The PDK used here is IHP SG13G2 with a modified .lib file: the timing, capacitance and power values were changed, while the .lef, .gds and wire RC files are unchanged. All results below are for the modified .lib, and differ from what the original PDK gives.

`src/rtl/cache_mem_arbiter.sv`:
```
// Memory-side arbiter: serialises icache reads and dcache reads/writes onto one RAM port with a watchdog.
// Define ARB_ROUND_ROBIN_EN for round-robin tie-breaking; otherwise the dcache has fixed priority.
module cache_mem_arbiter #(
  parameter int ADDR_W  = 32,
  parameter int DATA_W  = 32,
  parameter int TIMEOUT = 255
) (
  input  logic              CLK,
  input  logic              RST,
  input  logic              iREN,
  input  logic [ADDR_W-1:0] iaddr,
  output logic [DATA_W-1:0] iload,
  output logic              iwait,
  input  logic              dREN,
  input  logic              dWEN,
  input  logic [ADDR_W-1:0] daddr,
  input  logic [DATA_W-1:0] dstore,
  output logic [DATA_W-1:0] dload,
  output logic              dwait,
  output logic              ramREN,
  output logic              ramWEN,
  output logic [ADDR_W-1:0] ramaddr,
  output logic [DATA_W-1:0] ramstore,
  input  logic [DATA_W-1:0] ramload,
  input  logic [1:0]        ramstate,
  output logic              err
);

  localparam int CNT_W = $clog2(TIMEOUT + 1);
  localparam logic [CNT_W-1:0] WD_LAST = CNT_W'(TIMEOUT - 1);
  localparam logic [1:0] RAM_ACCESS = 2'd2;
  localparam logic [1:0] RAM_ERROR  = 2'd3;

  typedef enum logic [1:0] {IDLE, GNT_D, GNT_I} state_t;

  state_t           state, state_nxt;
  logic [CNT_W-1:0] wd_cnt;
  logic             d_req, granted, gnt_req, access;
  logic             complete, ram_err, wd_expire, pick_i;

  assign d_req     = dREN | dWEN;
  assign granted   = (state != IDLE);
  assign gnt_req   = (state == GNT_I) ? iREN : d_req;
  assign access    = (ramstate == RAM_ACCESS);
  assign complete  = granted & gnt_req & access;
  assign ram_err   = granted & gnt_req & (ramstate == RAM_ERROR);
  // ACCESS in the expiry cycle is a completion, so expiry requires a non-ACCESS cycle
  assign wd_expire = granted & gnt_req & ~access & (wd_cnt == WD_LAST);

`ifdef ARB_ROUND_ROBIN_EN
  logic last_gnt;

  always_ff @(posedge CLK or posedge RST) begin
    if (RST)
      last_gnt <= 1'b1;
    else if (complete)
      last_gnt <= (state == GNT_I);
  end

  assign pick_i = iREN & (~d_req | ~last_gnt);
`else
  assign pick_i = iREN & ~d_req;
`endif

  always_ff @(posedge CLK or posedge RST) begin
    if (RST) begin
      state  <= IDLE;
      wd_cnt <= '0;
      err    <= 1'b0;
    end else begin
      state <= state_nxt;
      if (!granted)
        wd_cnt <= '0;
      else if (!access)
        wd_cnt <= wd_cnt + 1'b1;
      if (ram_err || wd_expire)
        err <= 1'b1;
    end
  end

  always_comb begin
    state_nxt = state;
    iwait     = 1'b1;
    dwait     = 1'b1;
    iload     = '0;
    dload     = '0;
    ramREN    = 1'b0;
    ramWEN    = 1'b0;
    ramaddr   = '0;
    ramstore  = '0;
    case (state)
      IDLE: begin
        if (pick_i)
          state_nxt = GNT_I;
        else if (d_req)
          state_nxt = GNT_D;
      end
      GNT_D: begin
        if (d_req) begin
          ramaddr  = daddr;
          ramWEN   = dWEN;
          ramREN   = dREN & ~dWEN;
          ramstore = dstore;
          if (access) begin
            dwait = 1'b0;
            dload = ramload;
          end
        end
      end
      GNT_I: begin
        if (iREN) begin
          ramREN  = 1'b1;
          ramaddr = iaddr;
          if (access) begin
            iwait = 1'b0;
            iload = ramload;
          end
        end
      end
      default: state_nxt = IDLE;
    endcase
    // Any grant ends after completion, abort, RAM error or watchdog expiry
    if (granted && (!gnt_req || access || ram_err || wd_expire))
      state_nxt = IDLE;
  end

endmodule
```
`config.mk`:
```
export PLATFORM = ihp-sg13g2
export DESIGN_NAME = cache_mem_arbiter
export DESIGN_NICKNAME = d
export VERILOG_FILES = /design/src/rtl/cache_mem_arbiter.sv
export SDC_FILE = /design/constraint.sdc
export NUM_CORES = 1
export LEC_CHECK = 0
export ABC_AREA = 1
export BUFFER_PORTS_ARGS = -buffer_cell sg13g2_buf_2
export CORE_MARGIN = 20
export CORE_UTILIZATION = 38
export DETAILED_ROUTE_END_ITERATION = 16
export GPL_ROUTABILITY_DRIVEN = 0
export HOLD_SLACK_MARGIN = 0.05
export LIB_FILES = /design/modified/sg13g2_stdcell_typ_1p20V_25C.lib
export PLACE_DENSITY = 0.95
export SLEW_MARGIN = 20
export SYNTH_ARGS = -nofsm -noshare
export SYNTH_HDL_FRONTEND = slang
export SYNTH_SLANG_ARGS = --single-unit
```
`constraint.sdc`:
```
create_clock -name CLK -period 2.28 [get_ports CLK]
set_input_delay 0.57 -clock CLK [delete_from_list [all_inputs] [get_ports CLK]]
set_output_delay 0.57 -clock CLK [all_outputs]
set_load 0.05 [all_outputs]
```
`ihp-sg13g2_excerpts/config.mk`:
```
# Some lines of ihp-sg13g2/config.mk
# The design's config.mk overrides what is set with ?=.
export DONT_USE_CELLS += \
sg13g2_lgcp_1 \
sg13g2_sighold \
sg13g2_slgcp_1 \
sg13g2_dfrbp_2
export MIN_ROUTING_LAYER    ?= Metal2
export MAX_ROUTING_LAYER    ?= Metal5
```
`ihp-sg13g2_excerpts/tech.lef`:
```
# Some lines of ihp-sg13g2/lef/sg13g2_tech.lef
LAYER Metal1
  TYPE ROUTING ;
  DIRECTION HORIZONTAL ;
  PITCH 0.42 ;
  WIDTH 0.16 ;
END Metal1
LAYER Metal2
  TYPE ROUTING ;
  DIRECTION VERTICAL ;
  PITCH 0.48 ;
  WIDTH 0.20 ;
END Metal2
LAYER Metal3
  TYPE ROUTING ;
  DIRECTION HORIZONTAL ;
  PITCH 0.42 ;
  WIDTH 0.20 ;
END Metal3
LAYER Metal4
  TYPE ROUTING ;
  DIRECTION VERTICAL ;
  PITCH 0.48 ;
  WIDTH 0.20 ;
END Metal4
LAYER Metal5
  TYPE ROUTING ;
  DIRECTION HORIZONTAL ;
  PITCH 0.42 ;
  WIDTH 0.20 ;
END Metal5
# Some lines of ihp-sg13g2/lef/sg13g2_stdcell.lef
SITE CoreSite
  CLASS CORE ;
  SIZE 0.48 BY 3.78 ;
END CoreSite
```
`ihp-sg13g2_excerpts/setRC.tcl`:
```
# Some lines of ihp-sg13g2/setRC.tcl
# kohm/um and pF/um, for estimates until the routed wires are extracted.
set_layer_rc -layer Metal2 -resistance 2.53519E-03 -capacitance 1.69121E-04
set_layer_rc -layer Metal3 -resistance 1.54329E-03 -capacitance 1.82832E-04
set_layer_rc -layer Metal4 -resistance 6.31424E-04 -capacitance 1.66454E-04
set_layer_rc -layer Metal5 -resistance 6.84051E-04 -capacitance 8.57431E-05
set_wire_rc -signal -resistance 2.07259E-03 -capacitance 1.73072E-04
set_wire_rc -clock -resistance 2.48603E-03 -capacitance 1.44812E-04
```
`ihp-sg13g2_excerpts/modified/cells.lib`:
```
/* Modified .lib (not the original IHP SG13G2 values) */
/* An excerpt, not the whole library; the values are the modified ones that the flow read. It holds,
   for a selection of cell families, the type with the most total area after synthesis of the first
   run. It also covers part of the worst setup path after synthesis of the first run. Some of that
   path's arcs have their delay table, with only the index points near the path's slews and loads.
   Further tables are examples, with their first few index points only. Other cells, attributes and
   tables are omitted. */
/* /design/modified/sg13g2_stdcell_typ_1p20V_25C.lib (modified) */
library (sg13g2_stdcell_typ_1p20V_25C) {
  delay_model : table_lookup;
  capacitive_load_unit (1,pf);
  leakage_power_unit : "1pW";
  time_unit : "1ns";
  voltage_unit : "1V";
  nom_voltage : 1.2;
  power_lut_template (POWER_7x7ds1) {
    variable_1 : input_transition_time;
    variable_2 : total_output_net_capacitance;
  }
  lu_table_template (TIMING_DELAY_7x7ds1) {
    variable_1 : input_net_transition;
    variable_2 : total_output_net_capacitance;
  }
  power_lut_template (passive_POWER_7x1ds1) {
    variable_1 : input_transition_time;
  }
  cell (sg13g2_a21oi_1) {
    area : 9.072;
    cell_leakage_power : 122.49;
    pin (Y) {
      direction : "output";
      function : "!((A1*A2)+B1)";
      timing () {
        related_pin : "A1";
        timing_sense : negative_unate;
        timing_type : combinational;
        cell_rise (TIMING_DELAY_7x7ds1) {
          index_1 ("0.0186, 0.0966, 0.174");
          index_2 ("0.001, 0.0234");
          values ( \
            "0.0436265, 0.166194", \
            "0.0675625, 0.196381", \
            "0.080665, 0.22176" \
          );
        }
      }
    }
    pin (A1) {
      direction : "input";
      capacitance : 0.00295364;
      rise_capacitance : 0.0029262;
      fall_capacitance : 0.00298108;
    }
    pin (A2) {
      direction : "input";
      capacitance : 0.0029885;
      rise_capacitance : 0.0030339;
      fall_capacitance : 0.0029431;
    }
    pin (B1) {
      direction : "input";
      capacitance : 0.00282072;
      rise_capacitance : 0.00288982;
      fall_capacitance : 0.00275163;
    }
  }
  cell (sg13g2_and2_1) {
    area : 9.072;
    cell_leakage_power : 130.73;
    pin (X) {
      direction : "output";
      function : "(A*B)";
      timing () {
        related_pin : "A";
        timing_sense : positive_unate;
        timing_type : combinational;
        cell_rise (TIMING_DELAY_7x7ds1) {
          index_1 ("0.0186, 0.0966");
          index_2 ("0.001, 0.0234, 0.039");
          values ( \
            "0.106739, 0.217482, 0.287844", \
            "0.158564, 0.270874, 0.341114" \
          );
        }
      }
    }
    pin (A) {
      direction : "input";
      capacitance : 0.00216118;
      rise_capacitance : 0.00216271;
      fall_capacitance : 0.00215963;
    }
    pin (B) {
      direction : "input";
      capacitance : 0.0021557;
      rise_capacitance : 0.00220107;
      fall_capacitance : 0.00211033;
    }
  }
  cell (sg13g2_buf_4) {
    area : 14.5152;
    pin (X) {
      direction : "output";
      function : "A";
      timing () {
        related_pin : "A";
        timing_sense : positive_unate;
        timing_type : combinational;
        cell_fall (TIMING_DELAY_7x7ds1) {
          index_1 ("0.0186, 0.0966, 0.174, 0.3294");
          index_2 ("0.001, 0.0936");
          values ( \
            "0.0768069, 0.155775", \
            "0.122809, 0.203018", \
            "0.153166, 0.23594", \
            "0.196362, 0.285094" \
          );
        }
      }
    }
    pin (A) {
      direction : "input";
      capacitance : 0.00403534;
      rise_capacitance : 0.00420653;
      fall_capacitance : 0.00386417;
    }
  }
  cell (sg13g2_buf_8) {
    area : 23.5872;
    cell_leakage_power : 519.518;
    pin (X) {
      direction : "output";
      function : "A";
    }
    pin (A) {
      direction : "input";
      capacitance : 0.0093367;
      rise_capacitance : 0.00949265;
      fall_capacitance : 0.00918076;
    }
  }
  cell (sg13g2_dfrbpq_1) {
    area : 48.9888;
    cell_leakage_power : 510.516;
    pin (Q) {
      direction : "output";
      function : "IQ";
      timing () {
        related_pin : "CLK";
        timing_sense : non_unate;
        timing_type : rising_edge;
        cell_rise (TIMING_DELAY_7x7ds1) {
          index_1 ("0.0186, 0.0966");
          index_2 ("0.001, 0.0234, 0.039");
          values ( \
            "0.206332, 0.292454, 0.349631", \
            "0.255926, 0.342807, 0.400137" \
          );
        }
      }
    }
    pin (CLK) {
      direction : "input";
      capacitance : 0.00351749;
      rise_capacitance : 0.00377107;
      fall_capacitance : 0.00322165;
      internal_power () {
        rise_power (passive_POWER_7x1ds1) {
          index_1 ("0.0186, 0.0966, 0.174");
          values ( \
            "0.0164597, 0.0158841, 0.0159235" \
          );
        }
      }
    }
    pin (D) {
      direction : "input";
      capacitance : 0.00180292;
      rise_capacitance : 0.0017901;
      fall_capacitance : 0.00181574;
    }
    pin (RESET_B) {
      direction : "input";
      capacitance : 0.00646006;
      rise_capacitance : 0.00647267;
      fall_capacitance : 0.00644954;
    }
    ff (IQ,IQN) {
      clear : "RESET_B'";
      clocked_on : "CLK";
      next_state : "D";
    }
  }
  cell (sg13g2_inv_1) {
    area : 5.4432;
    cell_leakage_power : 64.8933;
    pin (Y) {
      direction : "output";
      function : "!(A)";
      internal_power () {
        related_pin : "A";
        rise_power (POWER_7x7ds1) {
          index_1 ("0.0186, 0.0966, 0.174");
          index_2 ("0.001, 0.0234, 0.039");
          values ( \
            "0.00129061, 0.00165965, 0.00165458", \
            "0.00129023, 0.00145422, 0.00151938", \
            "0.00144619, 0.00140688, 0.00144624" \
          );
        }
      }
    }
    pin (A) {
      direction : "input";
      capacitance : 0.00364166;
      rise_capacitance : 0.00370738;
      fall_capacitance : 0.00357595;
    }
  }
  cell (sg13g2_inv_2) {
    area : 7.2576;
    pin (Y) {
      direction : "output";
      function : "!(A)";
      timing () {
        related_pin : "A";
        timing_sense : negative_unate;
        timing_type : combinational;
        cell_rise (TIMING_DELAY_7x7ds1) {
          index_1 ("0.0966, 0.174");
          index_2 ("0.001, 0.0468");
          values ( \
            "0.046119, 0.173601", \
            "0.0566173, 0.219344" \
          );
        }
      }
    }
    pin (A) {
      direction : "input";
      capacitance : 0.0072071;
      rise_capacitance : 0.00733603;
      fall_capacitance : 0.00707815;
    }
  }
  cell (sg13g2_nand2_1) {
    area : 7.2576;
    cell_leakage_power : 60.1217;
    pin (Y) {
      direction : "output";
      function : "!(A*B)";
    }
    pin (A) {
      direction : "input";
      capacitance : 0.00285707;
      rise_capacitance : 0.00289836;
      fall_capacitance : 0.00281578;
    }
    pin (B) {
      direction : "input";
      capacitance : 0.00294834;
      rise_capacitance : 0.00306507;
      fall_capacitance : 0.0028316;
    }
  }
  cell (sg13g2_nand2b_2) {
    area : 14.5152;
    pin (Y) {
      direction : "output";
      function : "!(!A_N*B)";
      timing () {
        related_pin : "A_N";
        timing_sense : positive_unate;
        timing_type : combinational;
        cell_fall (TIMING_DELAY_7x7ds1) {
          index_1 ("0.0186, 0.0966");
          index_2 ("0.001, 0.0468");
          values ( \
            "0.111162, 0.248468", \
            "0.161551, 0.299153" \
          );
        }
      }
    }
    pin (A_N) {
      direction : "input";
      capacitance : 0.00217768;
      rise_capacitance : 0.00220977;
      fall_capacitance : 0.00214561;
    }
    pin (B) {
      direction : "input";
      capacitance : 0.0055595;
      rise_capacitance : 0.0056513;
      fall_capacitance : 0.00546771;
    }
  }
  cell (sg13g2_nor2_1) {
    area : 7.2576;
    pin (Y) {
      direction : "output";
      function : "!(A+B)";
      timing () {
        related_pin : "B";
        timing_sense : negative_unate;
        timing_type : combinational;
        cell_rise (TIMING_DELAY_7x7ds1) {
          index_1 ("0.0186, 0.0966, 0.174");
          index_2 ("0.039, 0.0648");
          values ( \
            "0.304413, 0.479296", \
            "0.34619, 0.521746", \
            "0.386956, 0.562429" \
          );
        }
      }
    }
    pin (A) {
      direction : "input";
      capacitance : 0.00279743;
      rise_capacitance : 0.00277121;
      fall_capacitance : 0.00282365;
    }
    pin (B) {
      direction : "input";
      capacitance : 0.00268554;
      rise_capacitance : 0.00275335;
      fall_capacitance : 0.00261771;
    }
  }
  cell (sg13g2_nor2_2) {
    area : 10.8864;
    cell_leakage_power : 96.1994;
    pin (Y) {
      direction : "output";
      function : "!(A+B)";
      internal_power () {
        related_pin : "B";
        rise_power (POWER_7x7ds1) {
          index_1 ("0.0186, 0.0966");
          index_2 ("0.001, 0.0234");
          values ( \
            "0.00642038, 0.00764154", \
            "0.00634743, 0.00678229" \
          );
        }
      }
    }
    pin (A) {
      direction : "input";
      capacitance : 0.00533905;
      rise_capacitance : 0.00529699;
      fall_capacitance : 0.00538112;
    }
    pin (B) {
      direction : "input";
      capacitance : 0.00515597;
      rise_capacitance : 0.00529103;
      fall_capacitance : 0.00502091;
    }
  }
  cell (sg13g2_o21ai_1) {
    area : 9.072;
    cell_leakage_power : 125.374;
    pin (Y) {
      direction : "output";
      function : "!((A1+A2)*B1)";
      timing () {
        related_pin : "A1";
        timing_sense : negative_unate;
        timing_type : combinational;
        cell_rise (TIMING_DELAY_7x7ds1) {
          index_1 ("0.0186, 0.0966, 0.174");
          index_2 ("0.001, 0.0234, 0.039");
          values ( \
            "0.0741941, 0.248226, 0.367392", \
            "0.105837, 0.284196, 0.403676", \
            "0.126411, 0.314979, 0.434897" \
          );
        }
      }
    }
    pin (A1) {
      direction : "input";
      capacitance : 0.0032704;
      rise_capacitance : 0.00336025;
      fall_capacitance : 0.00318055;
    }
    pin (A2) {
      direction : "input";
      capacitance : 0.00324038;
      rise_capacitance : 0.00342171;
      fall_capacitance : 0.00305905;
    }
    pin (B1) {
      direction : "input";
      capacitance : 0.00311334;
      rise_capacitance : 0.00320063;
      fall_capacitance : 0.00302605;
    }
  }
  cell (sg13g2_or2_1) {
    area : 9.072;
    cell_leakage_power : 87.3202;
    pin (X) {
      direction : "output";
      function : "(A+B)";
      timing () {
        related_pin : "A";
        timing_sense : positive_unate;
        timing_type : combinational;
        cell_rise (TIMING_DELAY_7x7ds1) {
          index_1 ("0.0186, 0.0966, 0.174");
          index_2 ("0.001, 0.0234");
          values ( \
            "0.049039, 0.106437", \
            "0.0813714, 0.139224", \
            "0.102222, 0.160832" \
          );
        }
      }
    }
    pin (A) {
      direction : "input";
      capacitance : 0.00254281;
      rise_capacitance : 0.00253308;
      fall_capacitance : 0.00255254;
    }
    pin (B) {
      direction : "input";
      capacitance : 0.00236603;
      rise_capacitance : 0.00241943;
      fall_capacitance : 0.00231263;
    }
  }
}
```
(results with the modified .lib)
# --- Cells and area after synthesis of the first run, for the excerpt's cell types ---
synth_cell_usage:
  columns: ["cell", "n", "area_um2"]
  rows:
  - ["dfrbpq_1", 11, 538.9]
  - ["inv_1", 77, 419.1]
  - ["nor2_2", 33, 359.3]
  - ["o21ai_1", 38, 344.7]
  - ["nor2_1", 45, 326.6]
  - ["nand2_1", 41, 297.6]
  - ["buf_8", 4, 94.3]
  - ["a21oi_1", 9, 81.6]
  - ["buf_4", 5, 72.6]
  - ["inv_2", 3, 21.8]
  - ["nand2b_2", 1, 14.5]
  - ["and2_1", 1, 9.1]
  - ["or2_1", 1, 9.1]
  - ["types not in the excerpt (9)", 60, 566.1]
  - ["total", 329, 3155.2]

# --- Worst setup path after synthesis of the first run, arc by arc ---
# Ideal clock, no wire load.
synth_launch:
  path_kind: "input -> output"
  port_arrival_ns: 0.5700
synth_arcs:
  columns: ["cell", "arc", "edges", "input_slew_ns", "fanout", "output_load_pF", "cell_delay_ns", "t_out_ns"]
  rows:
  - ["nand2b_2", "A_N -> Y", "fall -> fall", 0.0000, 9, 0.0323, 0.1929, 0.7629]
  - ["inv_2", "A -> Y", "fall -> rise", 0.1414, 4, 0.0173, 0.1049, 0.8678]
  - ["nand2_2", "B -> Y", "rise -> fall", 0.0859, 6, 0.0184, 0.1270, 0.9948]
  - ["buf_4", "A -> X", "fall -> fall", 0.1194, 10, 0.0736, 0.1952, 1.1900]
  - ["nor2_1", "B -> Y", "fall -> rise", 0.0872, 1, 0.0500, 0.4160, 1.6060]
synth_capture:
  arrival_ns: 1.6060
  t_required_ns: 1.7100
  path_slack_ns: 0.1040

(results with the modified .lib)
==> impl_metrics.yaml, run 1 <==
critical_path:
  crit_chain: "buf_2 > nor2_1 > nor2_2 > buf_2 > buf_2 > nand2_1 > o21ai_1 > buf_2"
  worstSetupPathType: "input pin to primary output"
  cp-start-kind: "input pin"
  required_ps: 1710
  critPathSlowestCell: "buf_2"
  cp_max_fo: 8
  worst_r2r_endpoint: "state[1]$_DFFE_PP0P_"
  reg2reg_setup_slack_ps: 920
  path_common_cell: "buf_2"
  cp_slowest_stage_delay_ps: 220
  rr_worst_depth: 6
  arrival_ps: 1580
  cp-end-kind: "primary output"
  reg2reg_from: "state[1]$_DFFE_PP0P_"
worst_hold_path:
  hold_path_end: "err$_DFFE_PP0P_"
  hold_class: "flip-flop to flip-flop"
  hold_depth: 1
  worstHoldStart: "err$_DFFE_PP0P_"
pwr:
  p_leak_nw: 128
  seq_power_share: 0.240
  p_int_uw: 988
  power_mw: 1.97
  swShare: 0.499
  switching_power_uw: 984
  clkPwrFrac: 0.057
  comb_power_share: 0.703
  ir_drop_v: 0.00404
  cellPowerDensity_mw_per_mm2: 342
routing:
  ant_nets: 0
  totalWireLength_um: 16700
  drc: 0
  via_per_inst: 4.93
  drtIter0Drc: 188
  wire_per_inst_um: 26.8
  firstDrtPassIters: 4
  vias: 3073
synthesis:
  synthXorXnorAreaFrac: 0
  synth_mux_area_frac: 0
  synth-seq-cells: 11
  yosysSeqAreaShare: 0.171
  synth_comb_area_leader: "simple AND/OR/NAND/NOR gates"
  yosysWarnings: 1
  synth.net_count: 464
  syn_area_mm2: 0.00316
  post_synth_and_or_nand_nor_area_fraction: 0.470
  postSynthCellCount: 329
  syn_avg_cell_area_um2: 9.59
  synth_compound_area_frac: 0.144
  ys_types: 22
floorplanning:
  num_io_pins: 268
  floorplan.initialDensity: 0.400
  die_x_um: 131
  rows: 23
  core_area_mm2: 0.00789
  die_h_um: 131
  tap_cells: 0
  die-area_mm2: 0.0172
cts:
  clock-sinks: 11
  path_clk_slew_ps: 60
  cts_root_buf: "buf_4"
  hold_buffers: 0
  cts_tree: "done"
  htreeDepth: 1
  worstSkewPairLatency_ps: 220
  cts_buffers: 3
  clockBufferDepth: 2
cells_and_area:
  drive_above_1_share: 0.530
  multi_input_area_mm2: 0.00194
  layout_common_cells: "buf_2, inv_1, nor2_1"
  finalNetCount: 759
  seq_area_um2: 541
  syn_to_final_growth_pct: 82.7
  nFillCells: 416
  final_common_cell: "buf_2"
  final_core_util: 0.731
  antenna_cells: 0
sta:
  rsz0062_at_grt: "false"
  hold_violations: 0
  min_period_ps: 2150
  worst_slack_ps: 131
  fmax_mhz: 465
  period_share: 0.942
  max_slew_margin: 0.868
  setup_viol: 0
  fin_tns_setup_ps: 0
  drv_fanout: 0
  drv_slew: 0
  skew_ps: 2.83
  worstMarginPinSlew_ps: 332
global_routing:
  antenna_found_initial: 0
  grt_pass1_vias: 2798
  grt_max_degree: 9
  grt.overflow.total: 0
  grt_first_pass_wirelength_um: 22900
  grtUsageTotal: 0.124
status:
  status: "completed"
placed_design:
  io_buffers: 267
  pre_cts_slack_ps: 57.3
  hpwl_um: 15300
job:
  max_cap_viol_count: 0
## Yosys cell counts
library cell / n / area share
nor3_2: 1 / 0.0052
a21oi_1: 9 / 0.026
nor2_2: 33 / 0.11
nor3_1: 9 / 0.026
nor2_1: 45 / 0.10
buf_4: 5 / 0.023
a221oi_1: 2 / 0.0092
nor2b_1: 35 / 0.10
dfrbpq_1: 11 / 0.17
buf_8: 4 / 0.030
inv_4: 1 / 0.0035
and2_1: 1 / 0.0029
buf_2: 5 / 0.014
nand3_1: 2 / 0.0058
or2_1: 1 / 0.0029
nand2b_2: 1 / 0.0046
nand2_2: 3 / 0.010
buf_1: 2 / 0.0046
nand2_1: 41 / 0.094
o21ai_1: 38 / 0.11
inv_2: 3 / 0.0069
inv_1: 77 / 0.13
## power by group through the flow
stage	sequential, mW	clock [mW]	combinational (mW)
finish	0.474	0.113	1.39
global route	0.476	0.122	1.45
CTS	0.471	0.115	1.37
detailed placement	0.477	0	1.37
global placement	0.475	0	1.34
floorplan	0.472	0	0.903
## worst max path at each step
stage               cells past startpoint                  from           to  slack, ps
finish                                  8                  dWEN  ramaddr[31]        130
global route                            7                  dWEN  ramstore[1]          8
CTS                                     9  state[0]$_DFFE_PP0P_  ramaddr[20]         20
detailed placement                      6                  iREN     iload[5]         60
global placement                        6                  iREN     iload[2]         90
floorplan                               5           ramstate[0]    iload[22]        100
## kinds of logic after synthesis
family	count (synthesis)
simple gates	172
buf+inv	97
flops	11
compound gates	49
## stage by stage
step,area [µm²],cells,hold slack (ps)
after floorplan,3160,329,356
after global placement,5660,614,357
after detailed placement,5660,614,359
after CTS,5710,618,383
after global routing,5770,623,394
final,5770,623,379
## sequential cells by signal (all words and copies together) (netlist names)
signal  count
err         1
state       2
wd_cnt      8
## repair_timing
action                     in CTS  in global routing
gates resized for setup         0                  7
setup buffers                   0                  5
hold endpoints to repair        0                  0
setup endpoints to repair       0                 46
## worst max-delay path, delay by kind of cell
family                 cells  cell delay [ps]
AND/OR/NAND/NOR            3              280
buffers and inverters      4              650
AO/OA/AOI/OAI              1               70
## cell type report
type,count,share of cell area
clock buffers,3,0.00755
clock inverters,1,0.000944
inverters,81,0.0784
multi-input cells,221,0.337
flip-flops and latches,11,0.0938
repair buffers,306,0.483
## routing by layer
| metal | wire length (µm) | track usage | part of all wire | vias to the layer above |
|---|---|---|---|---|
| Metal5 | 0 | 0 | 0 | - |
| Metal4 | 688 | 0 | 0.041 | 0 |
| Metal3 | 6380 | 0.166 | 0.38 | 115 |
| Metal2 | 9650 | 0.356 | 0.58 | 1390 |
| Metal1 | - | - | - | 1568 |
Note: power is estimated with default switching activity, not from simulation.
==> run 2: changes to the inputs <==
- ABC_AREA: 1 -> unset
- CORE_UTILIZATION: 38 -> 34
(results with the modified .lib)
==> impl_metrics.yaml, run 2 <==
global_routing:
  grt_pass1_vias: 2407
  antenna_found_initial: 0
  grt_first_pass_wirelength_um: 20800
  grt.overflow.total: 0
  grtUsageTotal: 0.120
  grt_max_degree: 9
cts:
  htreeDepth: 1
  cts_tree: "done"
  clock-sinks: 11
  cts_root_buf: "buf_4"
  clockBufferDepth: 2
  cts_buffers: 3
  worstSkewPairLatency_ps: 220
  path_clk_slew_ps: 60
cells_and_area:
  design_area_mm2: 0.00536
  antenna_cells: 0
  layout_common_cells: "buf_2, and2_1, inv_1"
  top_regs: "wd_cnt x8, state x2, err x1"
  regMostFlops: "wd_cnt"
  syn_to_final_growth_pct: 102
  largest_reg_flops: 8
  final_common_cell: "buf_2"
  fin_cells: 535
  drive_above_1_share: 0.553
  finalNetCount: 671
critical_path:
  required_ps: 1710
  cp-end-kind: "primary output"
  rr_worst_depth: 4
  worst_r2r_endpoint: "wd_cnt[7]$_DFFE_PP0P_"
  cp_max_fo: 8
  reg2reg_setup_slack_ps: 1040
  cp-start-kind: "input pin"
  arrival_ps: 1700
  reg2reg_from: "wd_cnt[4]$_DFFE_PP0P_"
  worstSetupPathType: "input pin to primary output"
  cp-startpoint: "iREN"
sta:
  max_slew_margin: 0.861
  setup_viol: 0
  skew_ps: 1.11
  period_share: 0.997
  fmax_mhz: 440
  worstMarginPinSlew_ps: 348
  min_period_ps: 2270
  hold_violations: 0
  drv_slew: 0
  drv_fanout: 0
synthesis:
  yosysWarnings: 1
  synth_top_area_cell: "and2_1"
  syn_avg_cell_area_um2: 10.8
  synth_area_leaders: "and2_1, dfrbpq_1, a22oi_1"
  synth.most_common_cell: "and2_1"
  synth-seq-cells: 11
  synth.net_count: 380
  postSynthCellCount: 245
  ys_top_cells_by_count: "and2_1, inv_1, a22oi_1, nor2_1, dfrbpq_1"
  yosysSeqAreaShare: 0.203
  yosys_most_used_dff: "dfrbpq_1"
  ys_types: 25
  syn_area_mm2: 0.00265
  yosysTopAreaCellShare: 0.339
pwr:
  ir_drop_v: 0.00326
  cellPowerDensity_mw_per_mm2: 204
  p_leak_nw: 125
  power_mw: 1.10
placed_design:
  post_dp_cell_area_mm2: 0.00515
  io_buffers: 267
  hpwl_um: 14400
  dp.cells: 525
floorplanning:
  die_h_um: 128
  die-area_mm2: 0.0165
  floorplan.initialDensity: 0.363
  core_area_mm2: 0.00730
  num_io_pins: 268
  rows: 22
  tap_cells: 0
  die_x_um: 128
routing:
  wire_per_inst_um: 30.4
  drc: 0
  via_per_inst: 5.25
  firstDrtPassIters: 4
  drtIter0Drc: 190
  ant_nets: 0
  totalWireLength_um: 16300
  vias: 2808
worst_hold_path:
  hold_depth: 1
  worstHoldStart: "err$_DFFE_PP0P_"
  hold_path_end: "err$_DFFE_PP0P_"
  hold_class: "flip-flop to flip-flop"
status:
  status: "completed"
job:
  max_cap_viol_count: 0
run 2: cell types whose count changed after synthesis, sizes merged, moves of 32 or more:
cell | previous run | this run
nor2b | 35 | 2
a22oi | 0 | 32
and2 | 1 | 99
nand2 | 44 | 3
nor2 | 78 | 15
o21ai | 38 | 4
inv | 81 | 39
run 2: worst max path at each step:
stage	end	cells past startpoint
2_1_floorplan	dload[22]	4
3_3_place_gp	iload[20]	8
3_5_place_dp	iload[24]	7
4_1_cts	ramaddr[15]	8
5_1_grt	iload[20]	8
6_report	iload[20]	8
run 2: power by group:
group | internal, mW | switching, mW
Combinational | 0.230 | 0.333
Sequential | 0.409 | 0.00966
Clock | 0.0651 | 0.0485
run 2: layer usage:
layer / routed length (µm) / vias up / GRT usage / part of all wire
Metal5: 0 / - / 0 / 0
Metal4: 761 / 0 / 0.00695 / 0.047
Metal3: 6330 / 114 / 0.159 / 0.39
Metal2: 9190 / 1334 / 0.336 / 0.56
Metal1: - / 1360 / - / -
run 2: cell families after synthesis:
family / after synthesis / share of synthesized area
xor+xnor: 7 / 0.0383
simple gates: 132 / 0.453
compound gates: 39 / 0.156
flops: 11 / 0.203
buf+inv: 56 / 0.150
run 2: what timing repair did:
| action | in CTS | in global routing |
|---|---|---|
| setup endpoints to repair | 23 | 96 |
| resized for setup | 4 | 28 |
| endpoints found under the hold margin | 0 | 0 |
| pin swaps | 1 | 1 |
| hold buffers | 0 | 0 |
| setup buffers | 2 | 4 |
run 2: final cells by class:
cell class                 count  area [µm²]
multi-input combinational    178        1730
clock inverter                 1        5.44
timing repair buffer         303        2840
inverter                      39         212
sequential                    11         539
fill                         363        1940
clock buffer                   3        43.5
run 2: critical path: stages:
cell	delay, ps
buf_2	60
nor2b_2	140
nand2_2	110
nor2_2	150
buf_8	150
buf_1	130
and2_1	210
buf_4	190
run 2: stage by stage:
step	utilization	hold WS, ps	worst slack (ps)	setup TNS (ps)
floorplan	-	388	131	0
global placement	0.705	338	12.4	0
detailed placement	0.705	343	-55.4	-397
CTS	0.715	367	0.941	0
global route	0.734	379	-53.6	-471
finish	0.734	360	6.52	0
==> run 3: changes to the inputs <==
--- a/config.mk
+++ b/config.mk
@@ -15,2 +15,3 @@
 export PLACE_DENSITY = 0.95
+export RECOVER_POWER = 25
 export SLEW_MARGIN = 20
==> constraint.sdc (replaced) <==
create_clock -name CLK -period 2.28 [get_ports CLK]
set_input_delay 0 -clock CLK [delete_from_list [all_inputs] [get_ports CLK]]
set_output_delay 0 -clock CLK [all_outputs]
set_load 0.05 [all_outputs]
(results with the modified .lib)
==> impl_metrics.yaml, run 3 (synthesis gave the netlist of run 2 again) <==
critical_path:
  critPathSlowestCell: "nor2_1"
  reg2reg_from: "wd_cnt[4]$_DFFE_PP0P_"
  cp_max_fo: 8
  cp_slowest_stage_delay_ps: 360
  cp-end-kind: "primary output"
  cp-start-kind: "flip-flop"
  crit_chain: "nand2b_1 > nor2_1 > buf_1 > buf_1 > and2_1 > buf_2"
  path_buf_inv: 3
  reg2reg_setup_slack_ps: 1000
  rr_worst_depth: 4
  worstSetupPathType: "flip-flop to primary output"
  required_ps: 2280
  arrival_ps: 1990
  path_common_cell: "buf_1"
  worst_r2r_endpoint: "wd_cnt[7]$_DFFE_PP0P_"
  cp-startpoint: "state[0]$_DFFE_PP0P_"
  critical-path-top-delay-family: "simple AND/OR/NAND/NOR gates"
worst_hold_path:
  hold_depth: 4
  hold_class: "input pin to flip-flop"
  hold_path_end: "state[0]$_DFFE_PP0P_"
  worstHoldStart: "ramstate[1]"
placed_design:
  io_buffers: 267
  dp.cells: 518
  hpwl_um: 14100
  pre_cts_slack_ps: 579
sta:
  skew_ps: 2.18
  hold_violations: 0
  worst_slack_ps: 291
  fmax_mhz: 503
  min_period_ps: 1990
  max_slew_margin: 0.849
  worstMarginPinSlew_ps: 378
  rsz0062_at_grt: "false"
  setup_viol: 0
  drv_slew: 0
  drv_fanout: 0
  period_share: 0.872
  fin_tns_setup_ps: 0
pwr:
  swShare: 0.355
  seq_power_share: 0.394
  clkPwrFrac: 0.103
  switching_power_uw: 377
  cellPowerDensity_mw_per_mm2: 209
  ir_drop_v: 0.00564
  p_int_uw: 685
  power_mw: 1.06
  comb_power_share: 0.503
  p_leak_nw: 128
cells_and_area:
  largest_reg_flops: 8
  antenna_cells: 0
  syn_to_final_growth_pct: 91.0
  regMostFlops: "wd_cnt"
  top_regs: "wd_cnt x8, state x2, err x1"
  final_common_cell: "buf_2"
  layout_common_cells: "buf_2, and2_1, inv_1"
  fin_cells: 522
  drive_above_1_share: 0.498
  finalNetCount: 658
floorplanning:
  rows: 22
  tap_cells: 0
  die_x_um: 128
  num_io_pins: 268
  floorplan.initialDensity: 0.363
  die-area_mm2: 0.0165
  die_h_um: 128
  core_area_mm2: 0.00730
cts:
  cts_root_buf: "buf_4"
  cts_tree: "done"
  worstSkewPairLatency_ps: 210
  htreeDepth: 1
  clockBufferDepth: 2
  path_clk_slew_ps: 60
  cts_setup_buffers: 0
  cts_repair_resize_count: 0
  cts_buffers: 3
  hold_buffers: 0
  clock-sinks: 11
routing:
  firstDrtPassIters: 4
  wire_per_inst_um: 29.1
  drc: 0
  via_per_inst: 4.91
  totalWireLength_um: 15200
  drtIter0Drc: 169
  vias: 2561
  ant_nets: 0
status:
  status: "completed"
job:
  max_cap_viol_count: 0
global_routing:
  grt_pass1_vias: 2396
  antenna_found_initial: 0
  grt_max_degree: 9
  grtUsageTotal: 0.117
  grt.overflow.total: 0
  grt_first_pass_wirelength_um: 20400
## run 3: cell types whose count changed in the layout (fill, tap and decap cells not counted), moves of 2 or more
cell	before	now
nor2_1	13	15
buf_1	18	35
buf_4	17	3
buf_2	268	255
buf_8	3	0
nor2_2	2	0
## run 3: worst register-to-register path, stage delays in order (launching register included)
cell and delay, ps:
dfrbpq_1 290, nand4_1 270, nor4_1 290, xnor2_1 190
nor2_1 70
## run 3: power by group through the flow
stage,registers (mW),logic (mW),clock network [mW]
CTS,0.419,0.537,0.113
floorplan,0.422,0.309,0
finish,0.418,0.534,0.110
global route,0.419,0.559,0.120
detailed placement,0.425,0.535,0
global placement,0.424,0.526,0
## run 3: how the worst max path moves through the flow
stage / to / slack, ps / cells after the start
3_5_place_dp: ramstore[18] / 580 / 6
4_1_cts: ramstore[18] / 320 / 6
2_1_floorplan: dload[22] / 1040 / 4
3_3_place_gp: ramstore[18] / 680 / 6
5_1_grt: ramstore[25] / 90 / 6
6_report: ramstore[18] / 290 / 6
## run 3: area by class of cell
| class | count | area, µm² |
|---|---|---|
| Timing Repair Buffer | 290 | 2570 |
| Sequential cell | 11 | 539 |
| Multi-Input combinational cell | 178 | 1700 |
| Inverter | 39 | 212 |
| Clock buffer | 3 | 43.5 |
| Fill cell | 415 | 2240 |
| Clock inverter | 1 | 5.44 |
## run 3: metal layers
metal	vias to the layer above	GRT usage	routed length (µm)	share of wire
Metal1	1334	-	-	-
Metal2	1153	0.322	8620	0.57
Metal3	74	0.162	6110	0.40
Metal4	0	0.00377	476	0.031
Metal5	-	0	0	0
## run 3: metrics by stage
step | instance area (µm²) | utilization | hold WS (ps)
finish | 5070 | 0.694 | 103
global route | 5070 | 0.694 | 120
CTS | 5110 | 0.699 | 98.7
detailed placement | 5060 | 0.693 | 334
global placement | 5060 | 0.693 | 326
floorplan | 2650 | - | 193
